File: src/rtl/mux_sched_pkg.sv
// rtl/mux_sched_pkg.sv - shared constants and state encoding for the round-robin mux scheduler
package mux_sched_pkg;

    localparam int N_CH  = 8;
    localparam int SEL_W = 3;

    typedef enum logic [1:0] {
        ST_IDLE = 2'd0,
        ST_HOLD = 2'd1,
        ST_GAP  = 2'd2
    } state_e;

endpackage

File: src/rtl/mux_8_1_rr_sched_rr_pick_8.sv
// rtl/mux_8_1_rr_sched_rr_pick_8.sv - combinational round-robin picker: first request after ptr, wrapping
module rr_pick_8
    import mux_sched_pkg::*;
(
    input  logic [N_CH-1:0]  req,
    input  logic [SEL_W-1:0] ptr,
    output logic             found,
    output logic [SEL_W-1:0] idx
);

    logic [SEL_W-1:0] cand;

    // Scan offsets from farthest to nearest so the nearest set bit after ptr wins;
    // offset N_CH wraps to ptr itself, giving the last-served channel lowest priority.
    always_comb begin
        found = 1'b0;
        idx   = ptr;
        cand  = '0;
        for (int k = N_CH; k >= 1; k--) begin
            cand = ptr + k[SEL_W-1:0];
            if (req[cand]) begin
                found = 1'b1;
                idx   = cand;
            end
        end
    end

endmodule

File: src/rtl/mux_8_1_rr_sched.sv
// rtl/mux_8_1_rr_sched.sv - round-robin 8:1 mux scheduler with break-before-make gap; MUX_SCHED_TIMEOUT_EN adds hold timeout
module mux_8_1_rr_sched
    import mux_sched_pkg::*;
#(
    parameter int HOLD_MAX = 16,
    parameter int CNT_W    = 5
) (
    input  logic             i_clk,
    input  logic             i_rst,
    input  logic             i_en,
    input  logic [N_CH-1:0]  i_req,
    input  logic             i_release,
    output logic [N_CH-1:0]  o_gnt,
    output logic [SEL_W-1:0] o_sel_code,
    output logic             o_mux_en,
    output logic             o_busy,
    output logic             o_timeout
);

    state_e           state_q, state_d;
    logic [SEL_W-1:0] ptr_q, ptr_d;
    logic [N_CH-1:0]  gnt_q, gnt_d;
    logic [SEL_W-1:0] sel_q, sel_d;
    logic             tmo_q, tmo_d;

    logic             pick_found;
    logic [SEL_W-1:0] pick_idx;
    logic             start_grant;
    logic             owner_req;
    logic             hold_expired;

    rr_pick_8 u_pick (
        .req   (i_req),
        .ptr   (ptr_q),
        .found (pick_found),
        .idx   (pick_idx)
    );

    assign start_grant = i_en & pick_found;
    assign owner_req   = i_req[sel_q];

`ifdef MUX_SCHED_TIMEOUT_EN
    logic [CNT_W-1:0] cnt_q, cnt_d;

    assign hold_expired = (state_q == ST_HOLD) && (cnt_q == CNT_W'(HOLD_MAX - 1));

    // Hold counter: cleared on every new grant, counts cycles spent in HOLD.
    always_comb begin
        cnt_d = cnt_q;
        if (state_q == ST_HOLD) begin
            cnt_d = cnt_q + 1'b1;
        end
        if ((state_q != ST_HOLD) && start_grant) begin
            cnt_d = '0;
        end
    end

    // Hold counter register.
    always_ff @(posedge i_clk) begin
        if (i_rst) begin
            cnt_q <= '0;
        end else begin
            cnt_q <= cnt_d;
        end
    end
`else
    logic unused_cfg;

    assign hold_expired = 1'b0;
    assign unused_cfg   = (HOLD_MAX > 0) && (CNT_W > 0);
`endif

    // Next-state: arbitrate in IDLE/GAP, watch for release/drop/expiry in HOLD.
    always_comb begin
        state_d = state_q;
        ptr_d   = ptr_q;
        gnt_d   = gnt_q;
        sel_d   = sel_q;
        tmo_d   = 1'b0;
        case (state_q)
            ST_IDLE, ST_GAP: begin
                if (start_grant) begin
                    state_d = ST_HOLD;
                    ptr_d   = pick_idx;
                    sel_d   = pick_idx;
                    gnt_d   = N_CH'(1) << pick_idx;
                end else begin
                    state_d = ST_IDLE;
                    gnt_d   = '0;
                end
            end
            ST_HOLD: begin
                if (i_release || !owner_req || hold_expired) begin
                    state_d = ST_GAP;
                    gnt_d   = '0;
                    tmo_d   = hold_expired & ~i_release;
                end
            end
            default: begin
                state_d = ST_IDLE;
                gnt_d   = '0;
            end
        endcase
    end

    // State, pointer and output registers; reset makes ch0 the first winner.
    always_ff @(posedge i_clk) begin
        if (i_rst) begin
            state_q <= ST_IDLE;
            ptr_q   <= SEL_W'(N_CH - 1);
            gnt_q   <= '0;
            sel_q   <= '0;
            tmo_q   <= 1'b0;
        end else begin
            state_q <= state_d;
            ptr_q   <= ptr_d;
            gnt_q   <= gnt_d;
            sel_q   <= sel_d;
            tmo_q   <= tmo_d;
        end
    end

    assign o_gnt      = gnt_q;
    assign o_sel_code = sel_q;
    assign o_mux_en   = (state_q == ST_HOLD);
    assign o_busy     = (state_q != ST_IDLE);
    assign o_timeout  = tmo_q;

endmodule
File: config.mk
export PLATFORM = ihp-sg13g2
export DESIGN_NAME = mux_8_1_rr_sched
export DESIGN_NICKNAME = d
export VERILOG_FILES = /design/src/rtl/mux_sched_pkg.sv /design/src/rtl/mux_8_1_rr_sched_rr_pick_8.sv /design/src/rtl/mux_8_1_rr_sched.sv
export SDC_FILE = /design/constraint.sdc
export NUM_CORES = 1
export LEC_CHECK = 0
export BUFFER_PORTS_ARGS = -buffer_cell sg13g2_buf_1
export CAP_MARGIN = 20
export CORE_MARGIN = 20
export CORE_UTILIZATION = 64
export DETAILED_ROUTE_END_ITERATION = 6
export PLACE_DENSITY = 0.87
export SETUP_SLACK_MARGIN = 0.2
export SYNTH_ARGS = -nofsm -noshare
export SYNTH_HDL_FRONTEND = slang
export SYNTH_SLANG_ARGS = --single-unit
File: constraint.sdc
create_clock -name i_clk -period 3.7 [get_ports i_clk]
set_clock_uncertainty 0.1 [all_clocks]
set_input_delay 0.185 -clock i_clk [delete_from_list [all_inputs] [get_ports i_clk]]
set_output_delay 0.185 -clock i_clk [all_outputs]
set_load 0.01 [all_outputs]
==> results.yml, run 1 <==
pwr:
  power.clock.fraction_pct: 10.4
  power.internal_uw: 419
  power.static_leakage_uw: 0.0926
  proportion_of_power_drawn_by_combinational_gates_pct: 46.1
  cellPowerDensity_nw_per_um2: 196
  power.ir.vdd_worst_v: 0.00134
  power.sequential.fraction_pct: 43.6
  switching_share_of_power_pct: 32.8
  net_sw_power_uw: 205
clock_network:
  numClockSinks: 16
  postCtsHoldBufs: 0
  cts_setup_buffers: 0
  ctsHtreeMaxLevel: 2
  clk_pin_slew_ns: 0.06
  clock_tree.root_cell: "sg13g2_buf_2"
  clock_tree_from_tritoncts: "done"
  cts_made_buffers: 5
  worst_skew_pair.late_latency_ns: 0.19
  clock_path_buffers: 2
  post_cts_resized: 0
floorplanning:
  die_w_um: 110
  number_of_rows_in_the_core_area: 17
  num_tap_cells: 0
  initial_utilization_pct: 69.6
  die_y_um: 110
  num_io_pins: 26
  die-area_um2: 12000
  coreArea_um2: 4440
finish:
  areaGrowthSynthToFinish_pct: 2.82
  n_fill_cell: 220
  drive_above_1_share_pct: 5.35
  stdcell_count: 243
  multiInputGateArea_um2: 1870
  antennaDiodeCount: 0
  design.final.nets: 257
  ff_latch_area_um2: 784
worst_setup_path:
  worst_path_max_delay_cell: "sg13g2_mux4_1"
  critPathTopFamily: "multiplexers"
  timing.critical_path.buf_inv: 1
  worstPathMaxFanout: 8
  critPathLaunchType: "flip-flop"
  cp_data_arrival_time_ns: 2.21
  critical_path_class: "reg2reg"
  cp_slowest_stage_delay_ns: 0.37
  crit_path_end_kind: "flip-flop"
  critical_path.cell_chain: "buf_1 -> mux4_1 -> mux2_2 -> or4_1 -> a221oi_1 -> or2_2 -> a21oi_1"
  timing.critical_path.required_ns: 3.65
timing:
  timing.fmax_mhz: 444
  number_of_hold_violations_in_the_final_report: 0
  max_slew.worst_pin.slew_ns: 0.426
  setup_viol: 0
  time_the_final_worst_path_needs_with_i_o_delays_and_setup_ns: 2.25
  max_slew_vio_count: 0
  worst_hold_slack_ns: 0.0811
  fin_tns_setup_ns: 0
  grt_setup_unrepaired: "no"
  min_period_over_period_pct: 60.9
  slew-limit-headroom_pct: 83.0
  max_fanout_violation_count: 0
  post-route-worst-setup-slack_ns: 1.45
grt:
  grt_pass1_vias: 1600
  grt_usage_pct: 7.39
  grt_first_pass_wirelength_um: 10200
  grt_start_max_net_pins: 9
  grt_remaining_overflow: 0
  grt_antenna_before_repair: 0
drt:
  wire_per_inst_um: 25.8
  drt-vias-per-instance: 6.84
  drt-pass1-iter-count: 4
  ant_nets: 0
  dr.first_iter.drc_count: 146
  route.detailed.drc: 0
  vias: 1661
  totalWireLength_um: 6280
logic_synthesis:
  synth_flop_cell: "sg13g2_dfrbpq_1"
  syn_inst: 196
  seq_area_frac_synth_pct: 25.3
  syn_area_per_cell_um2: 15.8
  yosysWarnings: 1
  post_synth_num_cell_types: 34
  synth.cell_area_um2: 3090
  synth-seq-cells: 16
placement:
  hpwl_um: 5140
  portBuffers: 24
  pre_cts_ws_ns: 1.56
  gpl.final_weighted_congestion: 0.486
  placedCellCount: 238
flow_run:
  drv.max_cap_violation_count: 0
min_path:
  holdCritPathClass: "in2reg"
status:
  result_of_the_run: "finished clean"
-- logic make-up after synthesis --
family,share of synthesized area [%]
mux,20.2
compound gates,15.7
simple gates,23.1
xor+xnor,1.41
other cells,0.469
flops,25.3
buf+inv,13.8
-- metal layers --
layer	GRT usage (%)	routed length, um	part of all wire, %	vias to the layer above
Metal5	0	0	0	-
Metal4	0	357	5.7	0
Metal3	10.6	2580	41	75
Metal2	20.3	3340	53	786
Metal1	-	-	-	800
-- sequential cells by signal, indices dropped and copies added, names as in the netlist --
name        flops
state_q         2
o_sel_code      3
ptr_q           3
o_gnt           8
-- layout by cell type, fill, tap and decap left out --
master	instances
sg13g2_a21o_1	6
sg13g2_a21oi_1	13
sg13g2_a221oi_1	2
sg13g2_a22oi_1	4
sg13g2_and2_1	5
sg13g2_and3_1	1
sg13g2_and4_1	1
sg13g2_and4_2	1
sg13g2_buf_1	45
sg13g2_buf_2	5
sg13g2_dfrbpq_1	16
sg13g2_inv_1	5
sg13g2_inv_2	1
sg13g2_mux2_1	8
sg13g2_mux2_2	3
sg13g2_mux4_1	11
sg13g2_nand2_1	22
sg13g2_nand2b_1	10
sg13g2_nand3_1	6
sg13g2_nand3b_1	3
sg13g2_nor2_1	11
sg13g2_nor2b_1	6
sg13g2_nor3_1	5
sg13g2_nor4_1	2
sg13g2_o21ai_1	24
sg13g2_or2_1	1
sg13g2_or2_2	3
sg13g2_or3_1	2
sg13g2_or4_1	1
sg13g2_tiehi	16
sg13g2_tielo	1
sg13g2_xnor2_1	3
-- through the flow --
step / utilization, % / cell area (um2) / power, uW
after detailed placement: 70.6 / 3140 / 554
after CTS: 71.6 / 3180 / 618
after floorplan: - / 3200 / 533
final: 71.6 / 3180 / 625
after global placement: 70.6 / 3140 / 545
after global routing: 71.6 / 3180 / 657
-- power by group through the flow --
stage          registers, uW  logic (uW)  clock network (uW)
6_report                 272         288                64.8
5_1_grt                  273         312                71.8
2_1_floorplan            270         263                   0
4_1_cts                  272         281                65.4
3_5_place_dp             275         279                   0
3_3_place_gp             274         271                   0
-- synth_stat cells, drive strengths merged, types with 6 or more instances --
cell type	number	area, um2
mux2	11	205
mux4	11	419
dfrbpq	16	784
nand2b	10	90.7
buf	18	394
a21oi	13	118
nand2	22	160
nor2b	6	54.4
a21o	6	76.2
nor2	11	79.8
o21ai	24	218
inv	6	34.5
nand3	6	54.4
-- area by class of cell --
type	count	area share, %
multi-input cells	154	58.7
flip-flops and latches	16	24.6
repair buffers	45	10.3
tie cells	17	3.88
clock buffers	5	1.43
inverters	6	1.08
-- path summary, 6_finish.rpt --
check             endpoint  cells past startpoint     start  slack (ns)
max          o_sel_code[0]                      7  ptr_q[1]        1.45
min          o_sel_code[2]                      2     i_rst        0.08
max reg2reg  o_sel_code[0]                      7  ptr_q[1]        1.45
min reg2reg       o_gnt[3]                      2  o_gnt[3]        0.19
No activity file was read; power rests on OpenSTA's default activity.
==> inputs of run 2 (changes only) <==
--- a/config.mk
+++ b/config.mk
@@ -8,9 +8,9 @@
 export BUFFER_PORTS_ARGS = -buffer_cell sg13g2_buf_1
 export CAP_MARGIN = 20
 export CORE_MARGIN = 20
-export CORE_UTILIZATION = 64
+export CORE_UTILIZATION = 54
 export DETAILED_ROUTE_END_ITERATION = 6
-export PLACE_DENSITY = 0.87
+export PLACE_DENSITY = 0.78
 export SETUP_SLACK_MARGIN = 0.2
 export SYNTH_ARGS = -nofsm -noshare
 export SYNTH_HDL_FRONTEND = slang
==> constraint.sdc (replaced) <==
create_clock -name i_clk -period 2 [get_ports i_clk]
set_clock_uncertainty 0.1 [all_clocks]
set_input_delay 0.1 -clock i_clk [delete_from_list [all_inputs] [get_ports i_clk]]
set_output_delay 0.1 -clock i_clk [all_outputs]
set_load 0.01 [all_outputs]
==> run 2 against run 1 <==
Highest routed layer unchanged. Critical endpoint is now o_gnt[3]. Largest power group unchanged. Combinational power rose by 110%. Via count up 2.3%. Hold slack got worse by 0.017 ns. Wire length decreased by 2.6%. Core utilization is 7.6 points lower. Sequential share of layout area down 1.9 points. Critical path type unchanged.
==> results.yml, run 2 (synthesized netlist as in run 1, its figures left out) <==
timing:
  min_period_over_period_pct: 88.8
  worst_hold_slack_ns: 0.0645
  timing.fmax_mhz: 563
  number_of_hold_violations_in_the_final_report: 0
  max_slew_vio_count: 0
  grt_setup_unrepaired: "yes"
  time_the_final_worst_path_needs_with_i_o_delays_and_setup_ns: 1.78
  max_fanout_violation_count: 0
  slew-limit-headroom_pct: 88.0
  fin_tns_setup_ns: 0
  setup_viol: 0
  max_slew.worst_pin.slew_ns: 0.301
floorplanning:
  die_w_um: 116
  num_tap_cells: 0
  initial_utilization_pct: 57.2
  number_of_rows_in_the_core_area: 19
  die_y_um: 116
  coreArea_um2: 5410
  die-area_um2: 13400
  num_io_pins: 26
worst_setup_path:
  crit_path_end_kind: "flip-flop"
  critPathLaunchType: "flip-flop"
  cp_data_arrival_time_ns: 1.71
  timing.critical_path.required_ns: 1.94
  critPathTopFamily: "compound AO/OA/AOI/OAI gates"
  critical_path.cell_chain: "buf_8 -> mux2_2 -> mux4_1 -> a21o_1 -> a221oi_1 -> or4_1 -> a221oi_1 -> buf_2 -> nand2b_1 -> o21ai_1"
  critical_path_class: "reg2reg"
  cp_slowest_stage_delay_ns: 0.21
  timing.critical_path.buf_inv: 2
  worst_path_max_delay_cell: "sg13g2_dfrbpq_2"
  cp_most_frequent_cell: "sg13g2_a221oi_1"
  worstPathMaxFanout: 8
pwr:
  power.static_leakage_uw: 0.141
  power.ir.vdd_worst_v: 0.00220
  cellPowerDensity_nw_per_um2: 364
drt:
  route.metal4.wl_um: 339
  ant_nets: 0
  route.detailed.drc: 0
  wire_per_inst_um: 23.0
  totalWireLength_um: 6120
  dr.first_iter.drc_count: 178
  vias: 1699
  wl_metal2_um: 3150
  drt-pass1-iter-count: 4
  metal3_length_um: 2620
  drt-vias-per-instance: 6.39
grt:
  grt_usage_pct: 6.22
  grt_antenna_before_repair: 0
  gr-usage-metal3_pct: 9.54
  grt_start_max_net_pins: 9
  grt_remaining_overflow: 0
  grt_first_pass_wirelength_um: 9560
  global_route.usage.metal2_pct: 16.0
  top_usage_layer: "Metal2"
  grt_pass1_vias: 1577
  metal4_usage_pct: 0.246
finish:
  drive_above_1_share_pct: 10.2
  largest_register_ff_count: 8
  areaGrowthSynthToFinish_pct: 12.0
  design.final.nets: 280
  finish.utilization_pct: 64.0
  stdcell_count: 266
  mostFrequentLayoutCells: "58 x sg13g2_buf_1, 24 x sg13g2_o21ai_1, 21 x sg13g2_nand2_1"
  antennaDiodeCount: 0
  mostFrequentLayoutCell: "sg13g2_buf_1"
clock_network:
  clk_pin_slew_ns: 0.04
  cts_made_buffers: 5
  worst_skew_pair.late_latency_ns: 0.18
  clock_path_buffers: 2
  numClockSinks: 16
  ctsHtreeMaxLevel: 2
  clock_tree_from_tritoncts: "done"
  clock_tree.root_cell: "sg13g2_buf_4"
placement:
  placedCellCount: 243
  gpl.final_weighted_congestion: 0.509
  hpwl_um: 4660
  portBuffers: 24
status:
  result_of_the_run: "finished clean"
min_path:
  holdCritPathClass: "in2reg"
flow_run:
  drv.max_cap_violation_count: 0
==> run 2: worst min-delay path, cell delays in order <==
cell and delay (ns):
sg13g2_buf_1 0.05, sg13g2_nand3b_1 0.09, sg13g2_a21oi_1 0.07
==> run 2: repair_timing <==
action                                  CTS  global route
endpoints found under the hold margin     2             0
setup buffers                             1            16
hold buffers                              1             0
endpoints found under the setup margin   10            15
gates resized for setup                   5            11
pin swaps                                 1            10
gates cloned                              0             0
==> run 2: where the power goes <==
part           internal (uW)  switching, uW
sequential               478           25.7
combinational            305            289
clock                   91.4           71.1
total                    874            386
==> run 2: final timing paths <==
path,from,endpoint,slack [ns],depth (start not counted)
min reg2reg,o_gnt[1],o_gnt[1],0.19,2
max reg2reg,ptr_q[2],o_gnt[3],0.22,10
min,i_release,state_q[0],0.06,3
max,ptr_q[2],o_gnt[3],0.22,10
==> run 2: area by class of cell <==
type,count,area (um2)
Timing Repair Buffer,68,573
Tie cell,17,123
Fill cell,284,1950
Inverter,6,36.3
Clock buffer,5,72.6
Sequential cell,16,787
Multi-Input combinational cell,154,1870
==> run 2: layer usage <==
metal,up-vias,share of wire [%]
Metal1,851,-
Metal5,-,0
Metal3,71,43
Metal2,777,52
Metal4,0,5.5
==> run 2: stage by stage <==
stage / power, uW / setup WS [ns] / instance area, um2
3_3_place_gp: 1020 / 0.142 / 3200
4_1_cts: 1210 / 0.203 / 3310
6_report: 1260 / 0.224 / 3470
3_5_place_dp: 1030 / 0.105 / 3200
5_1_grt: 1330 / 0.114 / 3470
2_1_floorplan: 986 / 0.364 / 3200
==> inputs of run 3 (changes only) <==
--- a/config.mk
+++ b/config.mk
@@ -5,12 +5,12 @@
 export SDC_FILE = /design/constraint.sdc
 export NUM_CORES = 1
 export LEC_CHECK = 0
-export BUFFER_PORTS_ARGS = -buffer_cell sg13g2_buf_1
 export CAP_MARGIN = 20
 export CORE_MARGIN = 20
-export CORE_UTILIZATION = 54
+export CORE_UTILIZATION = 58
 export DETAILED_ROUTE_END_ITERATION = 6
-export PLACE_DENSITY = 0.78
+export DONT_BUFFER_PORTS = 1
+export PLACE_DENSITY = 0.77
 export SETUP_SLACK_MARGIN = 0.2
 export SYNTH_ARGS = -nofsm -noshare
 export SYNTH_HDL_FRONTEND = slang
==> run 3 against run 2 <==
Combinational power shrank 4.5%. Die area is 4.5% lower. Largest cell class unchanged. Worst setup slack worse by 0.10 ns. Core utilization grew 2.0 points. Power shrank 1.5%. Via count down 4.8%. Clock-buffer cell count unchanged.
==> results.yml, run 3 (synthesized netlist as in run 1, its figures left out) <==
finish:
  finish.utilization_pct: 66.1
  final_cell_area_um2: 3260
  drive_above_1_share_pct: 14.0
  antennaDiodeCount: 0
  design.final.nets: 249
  areaGrowthSynthToFinish_pct: 5.34
  stdcell_count: 235
  mostFrequentLayoutCells: "24 x sg13g2_o21ai_1, 24 x sg13g2_buf_1, 21 x sg13g2_nand2_1"
  largest_register_ff_count: 8
drt:
  route.metal4.wl_um: 434
  vias: 1617
  ant_nets: 0
  drt-vias-per-instance: 6.88
  metal3_length_um: 2650
  totalWireLength_um: 6230
  dr.first_iter.drc_count: 202
  wire_per_inst_um: 26.5
  drt-pass1-iter-count: 4
  route.detailed.drc: 0
  wl_metal2_um: 3150
pwr:
  power.internal_uw: 864
  power.ir.vdd_worst_v: 0.00714
  cellPowerDensity_nw_per_um2: 381
  power.static_leakage_uw: 0.121
  power.sequential.fraction_pct: 41.3
  power.clock.fraction_pct: 13.0
  proportion_of_power_drawn_by_combinational_gates_pct: 45.7
  switching_share_of_power_pct: 30.4
  net_sw_power_uw: 377
grt:
  metal4_usage_pct: 0.460
  grt_pass1_vias: 1539
  grt_start_max_net_pins: 11
  top_usage_layer: "Metal2"
  grt_remaining_overflow: 0
  grt_first_pass_wirelength_um: 9420
  gr-usage-metal3_pct: 10.3
  global_route.usage.metal2_pct: 16.8
  grt_usage_pct: 6.65
  grt_antenna_before_repair: 0
placement:
  portBuffers: 0
  placedCellCount: 212
  hpwl_um: 4570
  gpl.final_weighted_congestion: 0.498
  placed_area_um2: 2960
worst_setup_path:
  worst_r2r_endpoint: "o_sel_code[0]"
  cp_data_arrival_time_ns: 1.84
  worst_r2r_startpoint: "ptr_q[2]"
  r2r_cells: 12
  worstPathMaxFanout: 8
  critical_path_class: "reg2reg"
  crit_path_end_kind: "flip-flop"
  critPathLaunchType: "flip-flop"
  timing.critical_path.required_ns: 1.96
  setup.reg_to_reg.worst_slack_ns: 0.12
timing:
  time_the_final_worst_path_needs_with_i_o_delays_and_setup_ns: 1.88
  min_period_over_period_pct: 94.0
  grt_setup_unrepaired: "yes"
  setup_viol: 0
  number_of_hold_violations_in_the_final_report: 0
  max_slew_vio_count: 0
  max_fanout_violation_count: 0
  timing.fmax_mhz: 532
  max_slew.worst_pin.slew_ns: 0.317
  slew-limit-headroom_pct: 87.4
clock_network:
  clock_tree_from_tritoncts: "done"
  ctsHtreeMaxLevel: 2
  numClockSinks: 16
  clock_tree.root_cell: "sg13g2_buf_4"
  cts_made_buffers: 5
  clk_pin_slew_ns: 0.04
  clock_path_buffers: 2
  worst_skew_pair.late_latency_ns: 0.18
floorplanning:
  die_y_um: 113
  coreArea_um2: 4930
  number_of_rows_in_the_core_area: 18
  num_tap_cells: 0
  num_io_pins: 26
  die-area_um2: 12800
  initial_utilization_pct: 62.7
  die_w_um: 113
flow_run:
  drv.max_cap_violation_count: 0
min_path:
  holdCritPathClass: "in2reg"
  whs_path_depth: 2
  min-delay-start: "i_release"
  holdPathEnd: "state_q[0]"
status:
  result_of_the_run: "finished clean"
==> run 3: cell types whose count changed in the layout (fill, tap and decap cells not counted) <==
| cell | before | now |
|---|---|---|
| sg13g2_nand2b_1 | 10 | 9 |
| sg13g2_a21oi_1 | 13 | 12 |
| sg13g2_buf_1 | 58 | 24 |
| sg13g2_nand2b_2 | 0 | 1 |
| sg13g2_nor3_2 | 0 | 1 |
| sg13g2_buf_2 | 4 | 8 |
| sg13g2_nor3_1 | 5 | 4 |
| sg13g2_a21oi_2 | 0 | 1 |
| sg13g2_buf_4 | 7 | 6 |
==> run 3: power groups by stage <==
stage	Sequential (uW)	Clock (uW)	Combinational, uW
finish	512	162	567
global route	517	176	611
CTS	515	164	496
detailed placement	517	0	485
global placement	515	0	470
floorplan	500	0	486
==> run 3: area by class of cell <==
class	instances	area, um2
multi-input combinational	154	1890
tie	17	123
fill	258	1670
timing repair buffer	37	348
clock buffer	5	72.6
inverter	6	36.3
sequential	16	787
==> run 3: worst max path at each step <==
| stage | startpoint | end | depth (start not counted) | slack [ns] |
|---|---|---|---|---|
| after floorplan | ptr_q[2] | o_sel_code[0] | 9 | 0.36 |
| after global placement | ptr_q[2] | o_gnt[6] | 8 | 0.06 |
| after detailed placement | ptr_q[2] | o_gnt[6] | 8 | -0.03 |
| after CTS | ptr_q[2] | o_gnt[6] | 11 | 0.19 |
| after global routing | ptr_q[2] | o_sel_code[0] | 13 | 0.04 |
| final | ptr_q[2] | o_sel_code[0] | 12 | 0.12 |
==> run 3: timing repair <==
item,4_1_cts,5_1_grt
pin swaps,1,10
gates resized for setup,6,14
hold endpoints to repair,8,0
setup buffers,1,16
setup endpoints to repair,14,14
hold buffers,1,0
==> run 3: routing by layer <==
layer | up-vias | part of all wire [%]
Metal4 | 0 | 7.0
Metal1 | 786 | -
Metal2 | 740 | 51
Metal5 | - | 0
Metal3 | 91 | 42
==> run 3: critical path, cell delays in order (launching register included) <==
cell             delay [ns]
sg13g2_dfrbpq_2        0.26
sg13g2_buf_1           0.11
sg13g2_mux2_2          0.18
sg13g2_mux4_1          0.22
sg13g2_a21o_1          0.14
sg13g2_a221oi_1        0.15
sg13g2_buf_1           0.12
sg13g2_nor4_1          0.04
sg13g2_a221oi_1        0.10
sg13g2_buf_2           0.14
sg13g2_buf_1           0.07
sg13g2_or2_2           0.08
sg13g2_a21oi_2         0.05
==> run 3: stage by stage <==
step	hold slack, ns	setup slack, ns	total power (uW)	TNS (ns)
2_1_floorplan	0.168	0.364	986	0
3_3_place_gp	0.0575	0.0643	985	0
3_5_place_dp	0.0598	-0.0278	1000	-0.0365
4_1_cts	0.00305	0.195	1170	0
5_1_grt	0.0182	0.0441	1300	0
6_report	0.00806	0.119	1240	0
